==> src/rtl/cdf53_pkg.sv <==
// Shared types and constants for the cdf5_3 row sequencer.
//   state_e    : sequencer states
//   DW_DEFAULT : default sample width
//   CORE_LAT   : nominal core latency, pair-in to result (informational)
//   cnt_width  : width of a counter that must hold 0..n without wrapping
package cdf53_pkg;

    typedef enum logic [1:0] {
        ST_IDLE  = 2'd0,
        ST_LOAD  = 2'd1,
        ST_RUN   = 2'd2,
        ST_FLUSH = 2'd3
    } state_e;

    localparam int unsigned DW_DEFAULT = 8;
    localparam int unsigned CORE_LAT   = 2;

    function automatic int unsigned cnt_width(input int unsigned n);
        return $clog2(n) + 1;
    endfunction

endpackage

==> src/rtl/cdf53_row_sequencer_if.sv <==
// Sample stream, core-side and coefficient-output signals of the row sequencer.
//   slave  : sequencer view (accepts samples, drives core and coefficient outputs)
//   master : environment view (drives samples and core results)
interface cdf53_row_sequencer_if #(
    parameter int unsigned LENGTH = 16,
    parameter int unsigned DW     = cdf53_pkg::DW_DEFAULT
) ();
    localparam int unsigned IW = $clog2(LENGTH);

    logic          s_valid;
    logic          s_ready;
    logic [DW-1:0] s_data;

    logic          core_en;
    logic          core_dis;
    logic [DW-1:0] core_in0;
    logic [DW-1:0] core_in1;
    logic [DW-1:0] core_in2;
    logic [DW-1:0] core_out_s;
    logic [DW-1:0] core_out_d;
    logic          core_result;

    logic          m_valid;
    logic [DW-1:0] m_s;
    logic [DW-1:0] m_d;
    logic [IW-1:0] m_idx;

    modport slave (
        input  s_valid, s_data, core_out_s, core_out_d, core_result,
        output s_ready, core_en, core_dis, core_in0, core_in1, core_in2,
               m_valid, m_s, m_d, m_idx
    );

    modport master (
        output s_valid, s_data, core_out_s, core_out_d, core_result,
        input  s_ready, core_en, core_dis, core_in0, core_in1, core_in2,
               m_valid, m_s, m_d, m_idx
    );

endinterface

==> src/rtl/cdf53_row_buf.sv <==
// Row sample store: LENGTH x DW registers, one write port, three combinational reads.
//   clk, resetn          : clock, async active-low reset
//   we, waddr, wdata     : write port
//   raddr0..2, rdata0..2 : read ports
module cdf53_row_buf #(
    parameter  int unsigned LENGTH = 16,
    parameter  int unsigned DW     = cdf53_pkg::DW_DEFAULT,
    localparam int unsigned AW     = $clog2(LENGTH)
) (
    input  logic          clk,
    input  logic          resetn,
    input  logic          we,
    input  logic [AW-1:0] waddr,
    input  logic [DW-1:0] wdata,
    input  logic [AW-1:0] raddr0,
    input  logic [AW-1:0] raddr1,
    input  logic [AW-1:0] raddr2,
    output logic [DW-1:0] rdata0,
    output logic [DW-1:0] rdata1,
    output logic [DW-1:0] rdata2
);

    logic [DW-1:0] mem_q [LENGTH];

    // Storage
    always_ff @(posedge clk or negedge resetn) begin
        if (!resetn) begin
            for (int i = 0; i < int'(LENGTH); i++) begin
                mem_q[i] <= '0;
            end
        end else if (we) begin
            mem_q[waddr] <= wdata;
        end
    end

    assign rdata0 = mem_q[raddr0];
    assign rdata1 = mem_q[raddr1];
    assign rdata2 = mem_q[raddr2];

endmodule

==> src/rtl/cdf53_row_sequencer.sv <==
// Row sequencer for an external cdf5_3 lifting core: buffers one row of samples,
// presents (x[2k], x[2k+1], x[2k+2]) triples to the core one per cycle, then
// collects LENGTH/2 core results as indexed coefficient pairs. A FLUSH watchdog
// ends the row with a sticky error if the core stops answering.
//   clk, resetn       : clock, async active-low reset
//   start             : begin a row (honoured in IDLE only)
//   busy, done, err   : status; done pulses once per row, err is sticky
//   bus (slave)       : sample stream in, core drive/return, coefficient stream out
module cdf53_row_sequencer
    import cdf53_pkg::*;
#(
    parameter int unsigned LENGTH = 16,
    parameter int unsigned DW     = DW_DEFAULT,
    parameter int unsigned WD_MAX = 16
) (
    input  logic                  clk,
    input  logic                  resetn,
    input  logic                  start,
    output logic                  busy,
    output logic                  done,
    output logic                  err,
    cdf53_row_sequencer_if.slave  bus
);

    localparam int unsigned AW   = $clog2(LENGTH);
    localparam int unsigned CW   = cnt_width(LENGTH);
    localparam int unsigned PW   = CW + 1;
    localparam int unsigned WW   = cnt_width(WD_MAX);
    localparam int unsigned HALF = LENGTH / 2;

    state_e        state_q;
    logic          busy_q, done_q, err_q, s_ready_q;
    logic          core_en_q, core_dis_q, m_valid_q;
    logic [DW-1:0] in0_q, in1_q, in2_q;
    logic [DW-1:0] m_s_q, m_d_q;
    logic [AW-1:0] m_idx_q;
    logic [CW-1:0] wr_cnt_q, pair_q, res_q;
    logic [WW-1:0] wd_q;

    logic          we;
    logic [CW-1:0] rd_pair;
    logic [AW-1:0] ra0, ra1, ra2;
    logic [DW-1:0] rd0, rd1, rd2;
    logic          collect, last_res, last_pair, wd_expired;

    assign we         = s_ready_q & bus.s_valid;
    assign collect    = bus.core_result & ((state_q == ST_RUN) | (state_q == ST_FLUSH));
    assign last_res   = collect & (res_q == CW'(HALF - 1));
    assign last_pair  = (pair_q == CW'(HALF - 1));
    assign wd_expired = (wd_q == WW'(WD_MAX - 1));

    // Read the pair that will be presented next cycle: pair 0 while loading,
    // pair k+1 while pair k is on the core. The last pair replicates x[LENGTH-1].
    always_comb begin
        rd_pair = '0;
        if (state_q == ST_RUN) begin
            rd_pair = pair_q + CW'(1);
        end
        ra0 = AW'({rd_pair, 1'b0});
        ra1 = AW'({rd_pair, 1'b1});
        if (rd_pair == CW'(HALF - 1)) begin
            ra2 = AW'(LENGTH - 1);
        end else begin
            ra2 = AW'({rd_pair, 1'b0} + PW'(2));
        end
    end

    cdf53_row_buf #(
        .LENGTH (LENGTH),
        .DW     (DW)
    ) u_buf (
        .clk    (clk),
        .resetn (resetn),
        .we     (we),
        .waddr  (wr_cnt_q[AW-1:0]),
        .wdata  (bus.s_data),
        .raddr0 (ra0),
        .raddr1 (ra1),
        .raddr2 (ra2),
        .rdata0 (rd0),
        .rdata1 (rd1),
        .rdata2 (rd2)
    );

    // Sequencer FSM with registered outputs. busy stays high through the done
    // cycle and falls on the following one.
    always_ff @(posedge clk or negedge resetn) begin
        if (!resetn) begin
            state_q    <= ST_IDLE;
            busy_q     <= 1'b0;
            done_q     <= 1'b0;
            err_q      <= 1'b0;
            s_ready_q  <= 1'b0;
            core_en_q  <= 1'b0;
            core_dis_q <= 1'b0;
            m_valid_q  <= 1'b0;
            in0_q      <= '0;
            in1_q      <= '0;
            in2_q      <= '0;
            m_s_q      <= '0;
            m_d_q      <= '0;
            m_idx_q    <= '0;
            wr_cnt_q   <= '0;
            pair_q     <= '0;
            res_q      <= '0;
            wd_q       <= '0;
        end else begin
            done_q     <= 1'b0;
            core_en_q  <= 1'b0;
            core_dis_q <= 1'b0;
            m_valid_q  <= 1'b0;

            if (collect) begin
                m_valid_q <= 1'b1;
                m_s_q     <= bus.core_out_s;
                m_d_q     <= bus.core_out_d;
                m_idx_q   <= AW'(res_q);
                res_q     <= res_q + CW'(1);
            end

            case (state_q)
                ST_IDLE: begin
                    busy_q <= start;
                    if (start) begin
                        state_q   <= ST_LOAD;
                        err_q     <= 1'b0;
                        s_ready_q <= 1'b1;
                        wr_cnt_q  <= '0;
                        pair_q    <= '0;
                        res_q     <= '0;
                        wd_q      <= '0;
                    end
                end
                ST_LOAD: begin
                    if (we) begin
                        wr_cnt_q <= wr_cnt_q + CW'(1);
                        if (wr_cnt_q == CW'(LENGTH - 1)) begin
                            state_q   <= ST_RUN;
                            s_ready_q <= 1'b0;
                            core_en_q <= 1'b1;
                            in0_q     <= rd0;
                            in1_q     <= rd1;
                            in2_q     <= rd2;
                        end
                    end
                end
                ST_RUN: begin
                    if (last_pair) begin
                        state_q    <= ST_FLUSH;
                        core_dis_q <= 1'b1;
                        in0_q      <= '0;
                        in1_q      <= '0;
                        in2_q      <= '0;
                        wd_q       <= '0;
                    end else begin
                        pair_q <= pair_q + CW'(1);
                        in0_q  <= rd0;
                        in1_q  <= rd1;
                        in2_q  <= rd2;
                    end
                end
                ST_FLUSH: begin
                    if (!last_res) begin
                        if (wd_expired) begin
                            state_q <= ST_IDLE;
                            err_q   <= 1'b1;
                            done_q  <= 1'b1;
                        end else begin
                            wd_q <= wd_q + WW'(1);
                        end
                    end
                end
                default: state_q <= ST_IDLE;
            endcase

            // Final result ends the row regardless of where it arrives.
            if (last_res) begin
                state_q <= ST_IDLE;
                done_q  <= 1'b1;
                in0_q   <= '0;
                in1_q   <= '0;
                in2_q   <= '0;
            end
        end
    end

    assign busy         = busy_q;
    assign done         = done_q;
    assign err          = err_q;
    assign bus.s_ready  = s_ready_q;
    assign bus.core_en  = core_en_q;
    assign bus.core_dis = core_dis_q;
    assign bus.core_in0 = in0_q;
    assign bus.core_in1 = in1_q;
    assign bus.core_in2 = in2_q;
    assign bus.m_valid  = m_valid_q;
    assign bus.m_s      = m_s_q;
    assign bus.m_d      = m_d_q;
    assign bus.m_idx    = m_idx_q;

endmodule

==> src/flat_wrapper.sv <==
// flat-port wrapper written by rule: the top's interface ports become plain ports
module cdf53_row_sequencer_flat import cdf53_pkg::*;
#(
    parameter int unsigned LENGTH = 16,
    parameter int unsigned DW     = DW_DEFAULT,
    parameter int unsigned WD_MAX = 16
)
  (clk, resetn, start, busy, done, err, bus_s_valid, bus_s_data, bus_core_out_s, bus_core_out_d, bus_core_result, bus_s_ready, bus_core_en, bus_core_dis, bus_core_in0, bus_core_in1, bus_core_in2, bus_m_valid, bus_m_s, bus_m_d, bus_m_idx);
  cdf53_row_sequencer_if #(.LENGTH(LENGTH), .DW(DW)) bus_i ();
  input  logic clk;
  input  logic resetn;
  input  logic start;
  output logic busy;
  output logic done;
  output logic err;
  input wire logic [$bits(bus_i.s_valid)-1:0] bus_s_valid;
  input wire logic [$bits(bus_i.s_data)-1:0] bus_s_data;
  input wire logic [$bits(bus_i.core_out_s)-1:0] bus_core_out_s;
  input wire logic [$bits(bus_i.core_out_d)-1:0] bus_core_out_d;
  input wire logic [$bits(bus_i.core_result)-1:0] bus_core_result;
  output wire logic [$bits(bus_i.s_ready)-1:0] bus_s_ready;
  output wire logic [$bits(bus_i.core_en)-1:0] bus_core_en;
  output wire logic [$bits(bus_i.core_dis)-1:0] bus_core_dis;
  output wire logic [$bits(bus_i.core_in0)-1:0] bus_core_in0;
  output wire logic [$bits(bus_i.core_in1)-1:0] bus_core_in1;
  output wire logic [$bits(bus_i.core_in2)-1:0] bus_core_in2;
  output wire logic [$bits(bus_i.m_valid)-1:0] bus_m_valid;
  output wire logic [$bits(bus_i.m_s)-1:0] bus_m_s;
  output wire logic [$bits(bus_i.m_d)-1:0] bus_m_d;
  output wire logic [$bits(bus_i.m_idx)-1:0] bus_m_idx;
  assign bus_i.s_valid = bus_s_valid;
  assign bus_i.s_data = bus_s_data;
  assign bus_i.core_out_s = bus_core_out_s;
  assign bus_i.core_out_d = bus_core_out_d;
  assign bus_i.core_result = bus_core_result;
  assign bus_s_ready = bus_i.s_ready;
  assign bus_core_en = bus_i.core_en;
  assign bus_core_dis = bus_i.core_dis;
  assign bus_core_in0 = bus_i.core_in0;
  assign bus_core_in1 = bus_i.core_in1;
  assign bus_core_in2 = bus_i.core_in2;
  assign bus_m_valid = bus_i.m_valid;
  assign bus_m_s = bus_i.m_s;
  assign bus_m_d = bus_i.m_d;
  assign bus_m_idx = bus_i.m_idx;
  cdf53_row_sequencer #(.LENGTH(LENGTH), .DW(DW), .WD_MAX(WD_MAX)) u_core (.clk(clk), .resetn(resetn), .start(start), .busy(busy), .done(done), .err(err), .bus(bus_i));
endmodule
==> config.mk <==
export PLATFORM = asap7
export DESIGN_NAME = cdf53_row_sequencer_flat
export DESIGN_NICKNAME = d
export VERILOG_FILES = /design/src/rtl/cdf53_pkg.sv /design/src/rtl/cdf53_row_sequencer_if.sv /design/src/rtl/cdf53_row_buf.sv /design/src/rtl/cdf53_row_sequencer.sv /design/src/flat_wrapper.sv
export SDC_FILE = /design/constraint.sdc
export NUM_CORES = 1
export LEC_CHECK = 0
export ABC_AREA = 0
export BUFFER_PORTS_ARGS = -buffer_cell BUFx4_ASAP7_75t_R
export CORE_MARGIN = 0.5
export CORE_UTILIZATION = 25
export CORNER = TC
export DETAILED_ROUTE_END_ITERATION = 8
export HOLD_SLACK_MARGIN = 8.0
export SYNTH_ARGS = -nofsm -noshare
export SYNTH_HDL_FRONTEND = slang
export SYNTH_SLANG_ARGS = --single-unit
==> constraint.sdc <==
# times in ps, capacitances in fF
create_clock -name clk -period 650 [get_ports clk]
set_input_delay 65 -clock clk [delete_from_list [all_inputs] [get_ports clk]]
set_output_delay 65 -clock clk [all_outputs]
set_load 10 [all_outputs]
# Word level (Yosys, flattened, before mapping)

Index checks and enable logic that the tools add are counted.

Add/subtract/negate cells: 5
$lt $le $gt $ge: 5
Equal/unequal tests: 21
Muxes and demuxes: 65
Bitwise gates (word level): 8
Reductions and logical operators: 14

Operators by type and width:

| kind                | count |
|---|---|
| $mux 8              | 19 |
| $bwmux 128          | 1 |
| $bmux 8 s4          | 3 |
| $mux 5              | 10 |
| $pmux 8 s2          | 3 |
| $demux 8 s4         | 1 |
| $add 5x1->5 const B | 4 |
| $ge 5x5->1 const B  | 4 |
| $not 4->5           | 4 |
| $pmux 5 s2          | 2 |
| $eq 5x3->1 const B  | 3 |
| $mux 1              | 15 |
| $pmux 5 s3          | 1 |
| $mux 2              | 6 |
| $eq 5x4->1 const B  | 2 |
| $ne 2x2->1 const B  | 5 |
| $reduce_and 5->1    | 2 |
| $ne 3x1->1 const B  | 3 |
| $reduce_and 3->1    | 3 |
| $pmux 2 s4          | 1 |
| $reduce_and 4->1    | 2 |
| $ne 2x1->1 const B  | 3 |
| $ne 3x2->1 const B  | 2 |
| $reduce_bool 2->1   | 3 |
| other kinds (11)    | 16 |

Flip-flop bits (word level): 201
Output and inout port bits: 51
Word-level logic and storage cells: 152

# Longest topological paths before layout

Gate-level depths: netlist of the first run.

Depth after elaboration: 12
Mapped depth: 9
Mapped depth without buffers: 6

# Hierarchy

From an unflattened synthesis of the first run, not the netlist that was laid out.

Cell total of the unflattened synthesis: 1445
Area, all modules: 193.098 um^2

Modules (own cells, without submodules):

| module              | times used | cells each | area an instance (um^2) |
|---|---|---|---|
| cdf53_row_buf       | 1          | 1053       | 139.254 |
| cdf53_row_sequencer | 1          | 392        | 53.844 |

# Worst setup path after synthesis of the first run

OpenSTA, ideal clock, no wires.

Kind: register -> register
Start point: register u_core.s_ready_q, in the netlist u_core.bus.s_ready
End point: register u_core.u_buf.mem_q[101] in the netlist's numbering
Library setup time: 18.8 ps
Data arrival time: 343.1 ps
Required time: 631.2 ps
Path slack: 288.0 ps
Cell stages (with the launch flop): 10
Cell sequence: DFFASRHQNx1 INVx1 AND3x1 BUFx2 NAND2x1 OR3x1 BUFx2 BUFx2 NAND2x1 OA21x2

Cells in the longest elaborated chain, start to end: 1

RTL lines:

| element                         | RTL line                   | text |
|---|---|---|
| from (decl)                     | cdf53_row_sequencer.sv:32  | `logic busy_q, done_q, err_q, s_ready_q;` |
| from (signal assigned)          | cdf53_row_sequencer.sv:93  | `s_ready_q <= 1'b0;` |
| from (signal assigned)          | cdf53_row_sequencer.sv:127 | `s_ready_q <= 1'b1;` |
| from (signal assigned)          | cdf53_row_sequencer.sv:139 | `s_ready_q <= 1'b0;` |
| $and 1x1->1                     | cdf53_row_sequencer.sv:46  | `assign we = s_ready_q & bus.s_valid;` |
| to (signal, indexed assignment) | cdf53_row_buf.sv:32        | `mem_q[waddr] <= wdata;` |
| to (decl)                       | cdf53_row_buf.sv:23        | `logic [DW-1:0] mem_q [LENGTH];` |

Every way passes these cells.
A chain may end at the register's enable or synchronous reset.

# Worst setup path in the final report of the first run

Start point: register u_core.pair_q[1]
End point: register u_core.in1_q[5], in the netlist u_core.bus.core_in1[5]

Cells in the longest elaborated chain, start to end: 10
Elaborated cells on any way between the ends: 12
Those cells by class: 1 x add/sub; 1 x eq/ne; 9 x mux; 1 x bitwise

RTL lines:

| element                                    | RTL line                   | text |
|---|---|---|
| from (decl)                                | cdf53_row_sequencer.sv:37  | `logic [CW-1:0] wr_cnt_q, pair_q, res_q;` |
| from (signal assigned)                     | cdf53_row_sequencer.sv:156 | `pair_q <= pair_q + CW'(1);` |
| $add 5x1->5                                | cdf53_row_sequencer.sv:57  | `rd_pair = pair_q + CW'(1);` |
| $mux 5                                     | cdf53_row_sequencer.sv:56  | `if (state_q == ST_RUN) begin` |
| $not 4->5 (implied by the code)            | cdf53_row_buf.sv:37        | `assign rdata1 = mem_q[raddr1];` |
| $bmux 8 s4                                 | cdf53_row_buf.sv:37        |  |
| $mux 8 (implied by the code) (2 in series) | cdf53_row_buf.sv:37        |  |
| $mux 8                                     | cdf53_row_sequencer.sv:137 | `if (wr_cnt_q == CW'(LENGTH - 1)) begin` |
| $mux 8                                     | cdf53_row_sequencer.sv:135 | `if (we) begin` |
| $pmux 8 s2 (*)                             | cdf53_row_sequencer.sv:121 | `case (state_q)` |
| $mux 8 (*)                                 | cdf53_row_sequencer.sv:177 | `if (last_res) begin` |
| to (signal assigned)                       | cdf53_row_sequencer.sv:142 | `in1_q <= rd1;` |
| to (signal assigned)                       | cdf53_row_sequencer.sv:158 | `in1_q <= rd1;` |
| to (decl)                                  | cdf53_row_sequencer.sv:34  | `logic [DW-1:0] in0_q, in1_q, in2_q;` |

Mark *: on every way between the ends. The rest lies on a longest branch, timed or not. The select of a mux whose other input is x is not followed.

==> results.toml, run 1 <==
[run_status]
status = "complete, no violations"

[placement]
gp_congestion = 0.554
portBuffers = 79
hpwlAfterDp_mm = 2.78
place_inst = 1569

[cts]
htreeDepth = 1
cts_tree = "built"
cts.sink_count = 201
cts-buffers-inserted = 14
cts_buffer_depth = 3
cts_resized = 0
clock-root-buffer = "BUFx8"
clk_latency_ps = 85
cts.clk_slew.worst_paths_ps = 19

[final_layout]
layout-drive-gt1-share_pct = 23.2
final_cells = 1596
n_antenna_cell = 0
finish.net_count = 1381
syn_to_final_growth_pct = 14.7
fin_util_pct = 28.9
fillers = 2875

[routing]
routedWlPerCell_um = 2.52
wirelength_mm = 4.02
drtIter0Drc = 420
highest_layer = "M5"
drt-pass1-iter-count = 4
vias_per_cell = 7.42
vias = 11800
wl_m2_mm = 1.56
ant_nets = 0
wl_m3_mm = 1.96
drc = 0
wl_m4_um = 410

[worst_setup_path]
r2r_slack_ps = 161
path_class = "reg -> reg"
endpoint_kind = "flop"
cp_max_fo = 62
worstSetupStartpointType = "flop"
cp.arrival_ps = 561
crit_required_ps = 722

[pwr]
p_per_area_mw_per_mm2 = 12100
peakVddDrop_mv = 2.82
p_total_mw = 2.26
leakagePower_nw = 124

[synthesis]
netlist.area_leader.share_pct = 47.0
synth_area_um2 = 162
ys_seq_elements = 201
ys_seq_area_share_pct = 47.0
async_reset_ff_share_pct = 100
synth-main-ff-cell = "DFFASRHQNx1"
ys_top_cells_by_count = "DFFASRHQNx1 (201), NAND2x1 (127), AO21x1 (108)"
synth.avg_cell_area_um2 = 0.144
netlist_instances = 1127
yosysMostFrequentCell = "DFFASRHQNx1"
yosysWarnings = 1
yosys.area.top_type = "DFFASRHQNx1"
ys_types = 34
synthTopCellsByArea = "DFFASRHQNx1 (47%), NAND2x1 (6.9%), AO21x1 (5.8%)"

[job]
cap_violations = 0

[global_routing]
grt-ovfl-total = 0
grt_max_degree = 63
grt_first_pass_wirelength_mm = 6.00
grt_pass1_vias = 10100
grtUsageTotal_pct = 6.77

[sta]
skew_ps = 9.87
setup_tns_ps = 0
rsz0062_at_grt = "false"
slew_headroom_pct = 24.8
slew_viol_final = 0
tightest_slew_ps = 241
period_share_pct = 75.2
fin_crit_ps = 489
fmax_ghz = 2.05
finalHoldViolCount = 0
finalSetupViolCount = 0

[die]
start_util_pct = 25.2
coreArea_um2 = 644
fp.dieArea_um2 = 701
rows = 94
num_io_pins = 80
die_h_um = 26.5
die_w_um = 26.5

[worst_hold_path]
min_path_type = "in -> async"
==> final timing paths <==
| check | start | endpoint | cells after the start |
|---|---|---|---|
| max | u_core.pair_q[1] | u_core.bus.core_in1[5] | 6 |
| min | resetn | u_core.bus.m_s[0] | 3 |
| max reg2reg | u_core.pair_q[1] | u_core.bus.core_in1[5] | 6 |
| min reg2reg | u_core.err | u_core.err | 1 |
| max in group asynchronous | resetn | u_core.u_buf.mem_q[100] | 4 |
| min in group clk | bus_core_out_s[2] | u_core.bus.m_s[2] | 3 |
==> power by group <==
part           internal (mW)  switching [mW]
logic                  0.537           0.658
clock network          0.173           0.137
registers              0.602           0.152
==> routing by layer <==
layer / vias to the layer above / track usage [%]
M7: - / 0
M6: 0 / 0
M5: 0 / 1.13
M4: 73 / 1.65
M3: 807 / 13.6
M2: 6840 / 16.6
M1: 4125 / -
==> timing repair <==
action	4_1_cts	5_1_grt
endpoints found under the hold margin	41	0
hold buffers	3	0
setup buffers	0	0
==> kinds of logic after synthesis <==
group                  count (synthesis)  synth area share, %
XOR/XNOR                               4                0.396
other                                  1               0.0270
AO/OA/AOI/OAI                        371                 25.9
buffers and inverters                190                 7.03
flip-flops                           201                 47.0
AND/OR/NAND/NOR                      360                 19.7
==> critical path, cell delays in order, from the launching register on <==
cell and delay, ps:
DFFASRHQNx1 102, OA21x2 63, OR4x1 78, BUFx6f 47, OA211x2 69, OR3x1 29
AO32x1 30
==> area by class of cell <==
| class | count | area (µm²) | area share [%] |
|---|---|---|---|
| clock buffer | 20 | 5.31 | 2.85 |
| clock inverter | 4 | 0.321 | 0.172 |
| inverter | 104 | 4.55 | 2.45 |
| multi-input combinational | 735 | 74.5 | 40.0 |
| sequential | 201 | 76.2 | 41.0 |
| tap | 236 | 6.88 | 3.70 |
| tie | 201 | 8.79 | 4.73 |
| timing repair buffer | 95 | 9.49 | 5.10 |
==> cell usage in the layout (no fill, tap or decap) <==
| master | netlist | layout |
|---|---|---|
| INVx4 | 0 | 2 |
| BUFx5 | 0 | 1 |
| AND4x1 | 9 | 9 |
| OR2x2 | 12 | 12 |
| BUFx3 | 8 | 12 |
| BUFx8 | 0 | 6 |
| AO221x1 | 22 | 22 |
| BUFx10 | 0 | 2 |
| BUFx16f | 0 | 12 |
| TIEHIx1 | 1 | 201 |
| BUFx6f | 2 | 1 |
| OA211x2 | 47 | 47 |
| INVx3 | 0 | 2 |
| INVx1 | 104 | 104 |
| OA31x2 | 3 | 3 |
| AOI221x1 | 2 | 2 |
| BUFx4 | 0 | 78 |
| AND2x2 | 34 | 34 |
| OR3x1 | 52 | 52 |
| OA21x2 | 85 | 85 |
| NOR3x1 | 3 | 3 |
| NAND2x1 | 127 | 127 |
| DFFASRHQNx1 | 201 | 201 |
| XOR2x2 | 3 | 3 |
| AO21x1 | 108 | 108 |
| OR4x1 | 6 | 6 |
| OAI21x1 | 28 | 28 |
| AOI21x1 | 23 | 23 |
| XNOR2x2 | 1 | 1 |
| AO32x1 | 20 | 20 |
| AND3x1 | 41 | 41 |
| AO211x2 | 2 | 2 |
| AOI211x1 | 11 | 11 |
| NOR2x1 | 76 | 76 |
| BUFx2 | 72 | 3 |
| AO31x2 | 4 | 4 |
| OAI22x1 | 6 | 6 |
| OA222x2 | 6 | 6 |
| AO22x1 | 4 | 4 |
==> per-stage QoR <==
stage | hold slack, ps | setup WS, ps | area, µm²
2_1_floorplan | 43.8 | 288 | 171
3_5_place_dp | 59.3 | 212 | 180
6_report | 16.5 | 161 | 186
3_3_place_gp | 58.9 | 221 | 180
4_1_cts | 17.0 | 206 | 186
5_1_grt | 16.7 | 164 | 186
==> flip-flops by register name, indices dropped and copies added, names as in the netlist, 2 cells and up <==
register and count:
u_core.bus.core_in2 8, u_core.res_q 5, u_core.wd_q 5, u_core.bus.core_in0 8, u_core.pair_q 5, u_core.wr_cnt_q 5, u_core.bus.core_in1 8, u_core.bus.m_idx 4
u_core.bus.m_d 8, u_core.u_buf.mem_q 128, u_core.bus.m_s 8, u_core.state_q 2
Power figures use the tool's default switching activity.
==> run 2: changes to the inputs <==
--- a/config.mk
+++ b/config.mk
@@ -5,7 +5,7 @@
 export SDC_FILE = /design/constraint.sdc
 export NUM_CORES = 1
 export LEC_CHECK = 0
-export ABC_AREA = 0
+export ABC_AREA = 1
 export BUFFER_PORTS_ARGS = -buffer_cell BUFx4_ASAP7_75t_R
 export CORE_MARGIN = 0.5
 export CORE_UTILIZATION = 25
==> constraint.sdc (replaced) <==
# times in ps, capacitances in fF
create_clock -name clk -period 452 [get_ports clk]
set_input_delay 45.2 -clock clk [delete_from_list [all_inputs] [get_ports clk]]
set_output_delay 45.2 -clock clk [all_outputs]
set_load 10 [all_outputs]
==> run 2 against run 1 <==
- clock power increased by 35%
- global-route usage decreased by 0.42 points
- count of clock-buffer cells in the layout decreased by 1
- flip-flop and latch count unchanged
- first-iteration DRC count decreased by 40%
- highest routed layer unchanged
- area after synthesis decreased by 0.58%
- largest cell class unchanged
- core utilization increased by 0.77 points
- sequential power increased by 36%
- die area decreased by 0.57%
- register-to-register slack got worse by 150 ps
- synthesized cell count increased by 4.3%
==> results.toml, run 2 <==
[run_status]
status = "complete, no violations"

[pwr]
leakagePower_nw = 130
p_per_area_mw_per_mm2 = 15900
p_total_mw = 2.99
peakVddDrop_mv = 3.91

[die]
fp.dieArea_um2 = 697
coreArea_um2 = 636
start_util_pct = 25.3
num_io_pins = 80
rows = 93
die_w_um = 26.4
die_h_um = 26.4

[synthesis]
synth-simple-area-share_pct = 18.8
yosysWarnings = 1
synth_fa_ha_area_share_pct = 0
synth_area_um2 = 161
yosys.area_share.xor_xnor_pct = 0.199
async_reset_ff_share_pct = 100
synth-main-ff-cell = "DFFASRHQNx1"
ys_seq_area_share_pct = 47.3
netlist.area_leader.share_pct = 47.3
yosys.area.top_type = "DFFASRHQNx1"
synth_compound_area_share_pct = 26.9
yosysMostFrequentCell = "AO21x1"
netlist_instances = 1175
ys_types = 30
synth_comb_area_leader = "compound AO/OA/AOI/OAI gates"
synth.avg_cell_area_um2 = 0.137
ys_seq_elements = 201
ys_top_cells_by_count = "AO21x1 (346), NOR2x1 (208), DFFASRHQNx1 (201)"
synthTopCellsByArea = "DFFASRHQNx1 (47%), AO21x1 (19%), NOR2x1 (11%)"

[final_layout]
fin_area_um2 = 189
largest_reg_flops = 128
syn_to_final_growth_pct = 17.0
layout-drive-gt1-share_pct = 15.0
finish.net_count = 1480
layout_commonest_cell = "AO21x1"
n_antenna_cell = 0
final_cell_mix = "AO21x1 (346), NOR2x1 (208), DFFASRHQNx1 (201), TIEHIx1 (201), INVx1 (96)"
largest_register = "u_core.u_buf.mem_q"

[cts]
cts_tree = "built"
htreeDepth = 1
clock-root-buffer = "BUFx8"
cts_buffer_depth = 3
cts.clk_slew.worst_paths_ps = 15
clk_latency_ps = 85
cts_resized = 0
cts.sink_count = 201
cts-buffers-inserted = 14
cts_setup_buffers = 0

[worst_setup_path]
cp_max_fo = 57
crit_end = "u_core.bus.core_in0[1]"
cp.arrival_ps = 501
path_cells = "INVx6, NAND3x1, INVx2, BUFx6f, AO21x1, AO21x1, AO21x1, AO21x1, OAI21x1"
crit_buf_inv = 3
cp-startpoint = "u_core.state_q[1]"
cp_common_cell = "AO21x1"
path_depth = 9
crit_slowest_cell = "DFFASRHQNx1"
endpoint_kind = "flop"
path_class = "reg -> reg"
timing.rr.end = "u_core.bus.core_in0[1]"
r2r_slack_ps = 12
r2r_start = "u_core.state_q[1]"
cpPeakStageDelay_ps = 99
r2r_cells = 9
crit_required_ps = 513
cp_top_family = "compound AO/OA/AOI/OAI gates"
worstSetupStartpointType = "flop"

[sta]
period_share_pct = 97.4
skew_ps = 7.68
fin_crit_ps = 440
fmax_ghz = 2.27
tightest_slew_ps = 215
finalSetupViolCount = 0
slew_viol_final = 0
slew_headroom_pct = 32.7
finalHoldViolCount = 0
rsz0062_at_grt = "false"
setup_tns_ps = 0

[global_routing]
grt_first_pass_wirelength_mm = 5.72
grt_pass1_vias = 10300
grt-ovfl-total = 0
grtUsageTotal_pct = 6.35
grt_max_degree = 79

[routing]
drc = 0
drt-pass1-iter-count = 4
vias = 11400
vias_per_cell = 6.77
ant_nets = 0
wirelength_mm = 3.73
routedWlPerCell_um = 2.21
drtIter0Drc = 252

[placement]
portBuffers = 79
placed_cell_area_um2 = 180
hpwlAfterDp_mm = 2.55
gp_congestion = 0.549

[worst_hold_path]
min_path_type = "in -> reg"

[job]
cap_violations = 0
## run 2: cell types whose count changed after synthesis, moves of 22 or more
cell / change
NOR2x1: +132
AO21x1: +238
OR3x1: -48
OA211x2: -46
NAND2x1: -73
AND2x2: -23
OA21x2: -57
OAI21x1: +36
AO221x1: -22
## run 2: power breakdown
group	switching, mW	internal (mW)
logic	0.898	0.644
clock network	0.192	0.226
registers	0.207	0.823
total	1.30	1.69
## run 2: logic make-up after synthesis
logic type                after synthesis
AOI/OAI and AO/OA                     462
and+or+nand+nor                       327
DFF                                   201
buffers and inverters                 182
xor gates and xnor gates                2
other                                   1
## run 2: stage by stage
step	setup WS [ps]	hold WS, ps	utilization (%)	std cells
after detailed placement	36.2	57.7	28.3	1624
after CTS	34.2	8.68	29.6	1689
final	11.7	11.2	29.7	1690
after global routing	17.4	8.22	29.7	1690
after floorplan	73.3	24.0	-	1375
after global placement	40.4	57.0	28.3	1624
## run 2: layout make-up
class                   instances  area, µm²
clock buffers                  19       4.87
clock inverters                 3      0.248
fillers                      2891        447
inverters                     101       4.64
multi-input cells             791       74.0
flip-flops and latches        201       76.2
well taps                     233       6.79
tie cells                     201       8.79
repair buffers                141       13.1
## run 2: worst min path at each step
| stage | start | end | cells after the start |
|---|---|---|---|
| 5_1_grt | bus_core_result | u_core.res_q[0] | 3 |
| 6_report | bus_core_result | u_core.res_q[0] | 3 |
| 3_3_place_gp | u_core.bus.s_ready | u_core.bus.s_ready | 1 |
| 4_1_cts | bus_s_data[1] | u_core.u_buf.mem_q[41] | 2 |
| 3_5_place_dp | u_core.bus.s_ready | u_core.bus.s_ready | 1 |
| 2_1_floorplan | resetn | u_core.bus.core_dis | 0 |
## run 2: repair_timing
item                                   CTS  global route
setup endpoints to repair                0             0
endpoints found under the hold margin  133             2
hold buffers                            43             1
## run 2: worst register-to-register path, stage delays in order, from the launching register on
cell	delay [ps]
DFFASRHQNx1	99
INVx6	21
NAND3x1	30
INVx2	46
BUFx6f	42
AO21x1	99
AO21x1	25
AO21x1	24
AO21x1	24
OAI21x1	9
## run 2: metal layers
layer	GRT usage [%]	vias up	routed length [µm]
M5	0.851	0	58
M2	15.9	6566	1540
M1	-	4211	-
M7	0	-	0
M6	0	0	0
M3	12.7	606	1810
M4	1.59	55	317
==> run 3: changes to the inputs <==
--- a/config.mk
+++ b/config.mk
@@ -7,6 +7,7 @@
 export LEC_CHECK = 0
 export ABC_AREA = 1
 export BUFFER_PORTS_ARGS = -buffer_cell BUFx4_ASAP7_75t_R
+export CORE_ASPECT_RATIO = 0.9
 export CORE_MARGIN = 0.5
 export CORE_UTILIZATION = 25
 export CORNER = TC
==> run 3 against run 2 <==
- the flow now finishes with violations (max-slew violations)
- total power down 0.81%
- clock skew down 2.2 ps
- wire length up 1.8%
- via count up 0.89%
- sequential power about the same
- largest cell class unchanged
- largest power group unchanged
- highest routed layer unchanged
==> results.toml, run 3 (synthesized netlist as in run 2, its figures left out) <==
[cts]
htreeDepth = 1
clk_latency_ps = 83
cts.clk_slew.worst_paths_ps = 18
cts_buffer_depth = 3
cts_tree = "built"
clock-root-buffer = "BUFx8"
cts_setup_buffers = 0
cts-buffers-inserted = 13
cts.sink_count = 201

[final_layout]
layout-drive-gt1-share_pct = 14.9
largest_register = "u_core.u_buf.mem_q"
syn_to_final_growth_pct = 16.5
n_antenna_cell = 0
layout_commonest_cell = "AO21x1"
final_cell_mix = "AO21x1 (346), NOR2x1 (208), DFFASRHQNx1 (201), TIEHIx1 (201), INVx1 (96)"
fillers = 2852
finish.net_count = 1478
largest_reg_flops = 128

[routing]
routedWlPerCell_um = 2.26
wl_m4_um = 349
ant_nets = 0
vias = 11500
wirelength_mm = 3.80
drt-pass1-iter-count = 4
highest_layer = "M5"
drc = 0
wl_m3_mm = 1.78
vias_per_cell = 6.88
drtIter0Drc = 280
wl_m2_mm = 1.62

[sta]
skew_ps = 5.49
rsz0062_at_grt = "false"
finalHoldViolCount = 0
fin_crit_ps = 400
holdWs_ps = 11.5
setup_tns_ps = 0
period_share_pct = 88.6
fmax_ghz = 2.50
slew_viol_final = 67
slew_headroom_pct = -11.7
finalSetupViolCount = 0
tightest_slew_ps = 357

[pwr]
combPwrFrac_pct = 52.2
p_int_mw = 1.67
leakagePower_nw = 130
p_total_mw = 2.97
peakVddDrop_mv = 6.86
p_switching_mw = 1.30
pwr-share-clk_pct = 13.2
p_per_area_mw_per_mm2 = 15800
seqPwrFrac_pct = 34.6
switching_share_pct = 43.7

[die]
coreArea_um2 = 641
die_h_um = 25.1
die_w_um = 27.8
num_io_pins = 80
fp.dieArea_um2 = 697
rows = 89
start_util_pct = 25.1

[job]
cap_violations = 0

[worst_setup_path]
path_class = "reg -> reg"
r2r_cells = 11
cp.arrival_ps = 463
cp_max_fo = 19
crit_required_ps = 514
worstSetupStartpointType = "flop"
endpoint_kind = "flop"

[placement]
gp_congestion = 0.555
hpwlAfterDp_mm = 2.57
portBuffers = 79

[global_routing]
grt_first_pass_wirelength_mm = 5.79
grtUsageTotal_pct = 6.49
grt_max_degree = 119
grt_pass1_vias = 10200
grt-ovfl-total = 0

[worst_hold_path]
min_path_type = "in -> reg"
holdPathStages = 2

[run_status]
status = "complete, but fails checks"
violations = "max-slew violations"
==> run 3: cell count changes in the layout (fill, tap and decap cells not counted), moves of 2 or more <==
cell	before	now
BUFx6f	4	1
BUFx10	0	3
BUFx2	46	44
BUFx16f	12	10
INVx3	3	5
==> run 3: metal layers <==
layer	vias to the layer above	track usage, %
M7	-	0
M6	0	0
M5	0	0.737
M4	53	1.59
M3	654	12.4
M2	6626	17.1
M1	4207	-
==> run 3: path summary, 6_finish.rpt <==
kind	to	slack [ps]	startpoint
setup / recovery	u_core.bus.core_in2[5]	52	u_core.wr_cnt_q[3]
max in group asynchronous	u_core.bus.core_in1[1]	317	resetn
min in group asynchronous	u_core.u_buf.mem_q[53]	20	resetn
hold / removal	u_core.u_buf.mem_q[27]	12	bus_s_data[3]
hold reg to reg	u_core.bus.core_in1[1]	57	u_core.bus.core_in1[1]
setup reg to reg	u_core.bus.core_in2[5]	52	u_core.wr_cnt_q[3]
==> run 3: what timing repair did <==
action | in CTS | in global routing
gates resized for setup | 0 | 0
endpoints found under the hold margin | 135 | 2
hold buffers | 41 | 2
==> run 3: per-stage QoR <==
stage / setup WS (ps) / instances / instance area (µm²) / utilization, %
5_1_grt: 34.1 / 1678 / 188 / 29.3
4_1_cts: 54.9 / 1676 / 188 / 29.3
2_1_floorplan: 73.3 / 1375 / 170 / -
3_5_place_dp: 55.4 / 1614 / 180 / 28.1
6_report: 51.7 / 1678 / 188 / 29.3
3_3_place_gp: 58.3 / 1614 / 180 / 28.1
==> run 3: final cells by class <==
| class | instances | area [µm²] | area share [%] |
|---|---|---|---|
| flip-flops and latches | 201 | 76.2 | 40.6 |
| inverters | 101 | 4.64 | 2.47 |
| clock inverters | 5 | 0.452 | 0.241 |
| clock buffers | 16 | 4.18 | 2.23 |
| tie cells | 201 | 8.79 | 4.68 |
| well taps | 223 | 6.50 | 3.46 |
| repair buffers | 140 | 13.1 | 6.96 |
| multi-input cells | 791 | 74.0 | 39.4 |
==> run 3: worst max-delay path, cell delays in order (launching register included) <==
cell         delay (ps)
DFFASRHQNx1          92
NOR2x2               30
AND3x1               36
NOR2x1               15
INVx1                14
OA21x2               24
OAI21x1              22
INVx6                29
NAND2x2              44
INVx3                36
OAI21x1              18
NAND2x1              13
==> run 3: power by group through the flow <==
stage / logic [mW] / clock network, mW / registers (mW)
3_5_place_dp: 1.54 / 0 / 1.03
2_1_floorplan: 1.33 / 0 / 0.999
6_report: 1.55 / 0.392 / 1.03
5_1_grt: 1.62 / 0.413 / 1.04
4_1_cts: 1.55 / 0.398 / 1.03
3_3_place_gp: 1.53 / 0 / 1.04
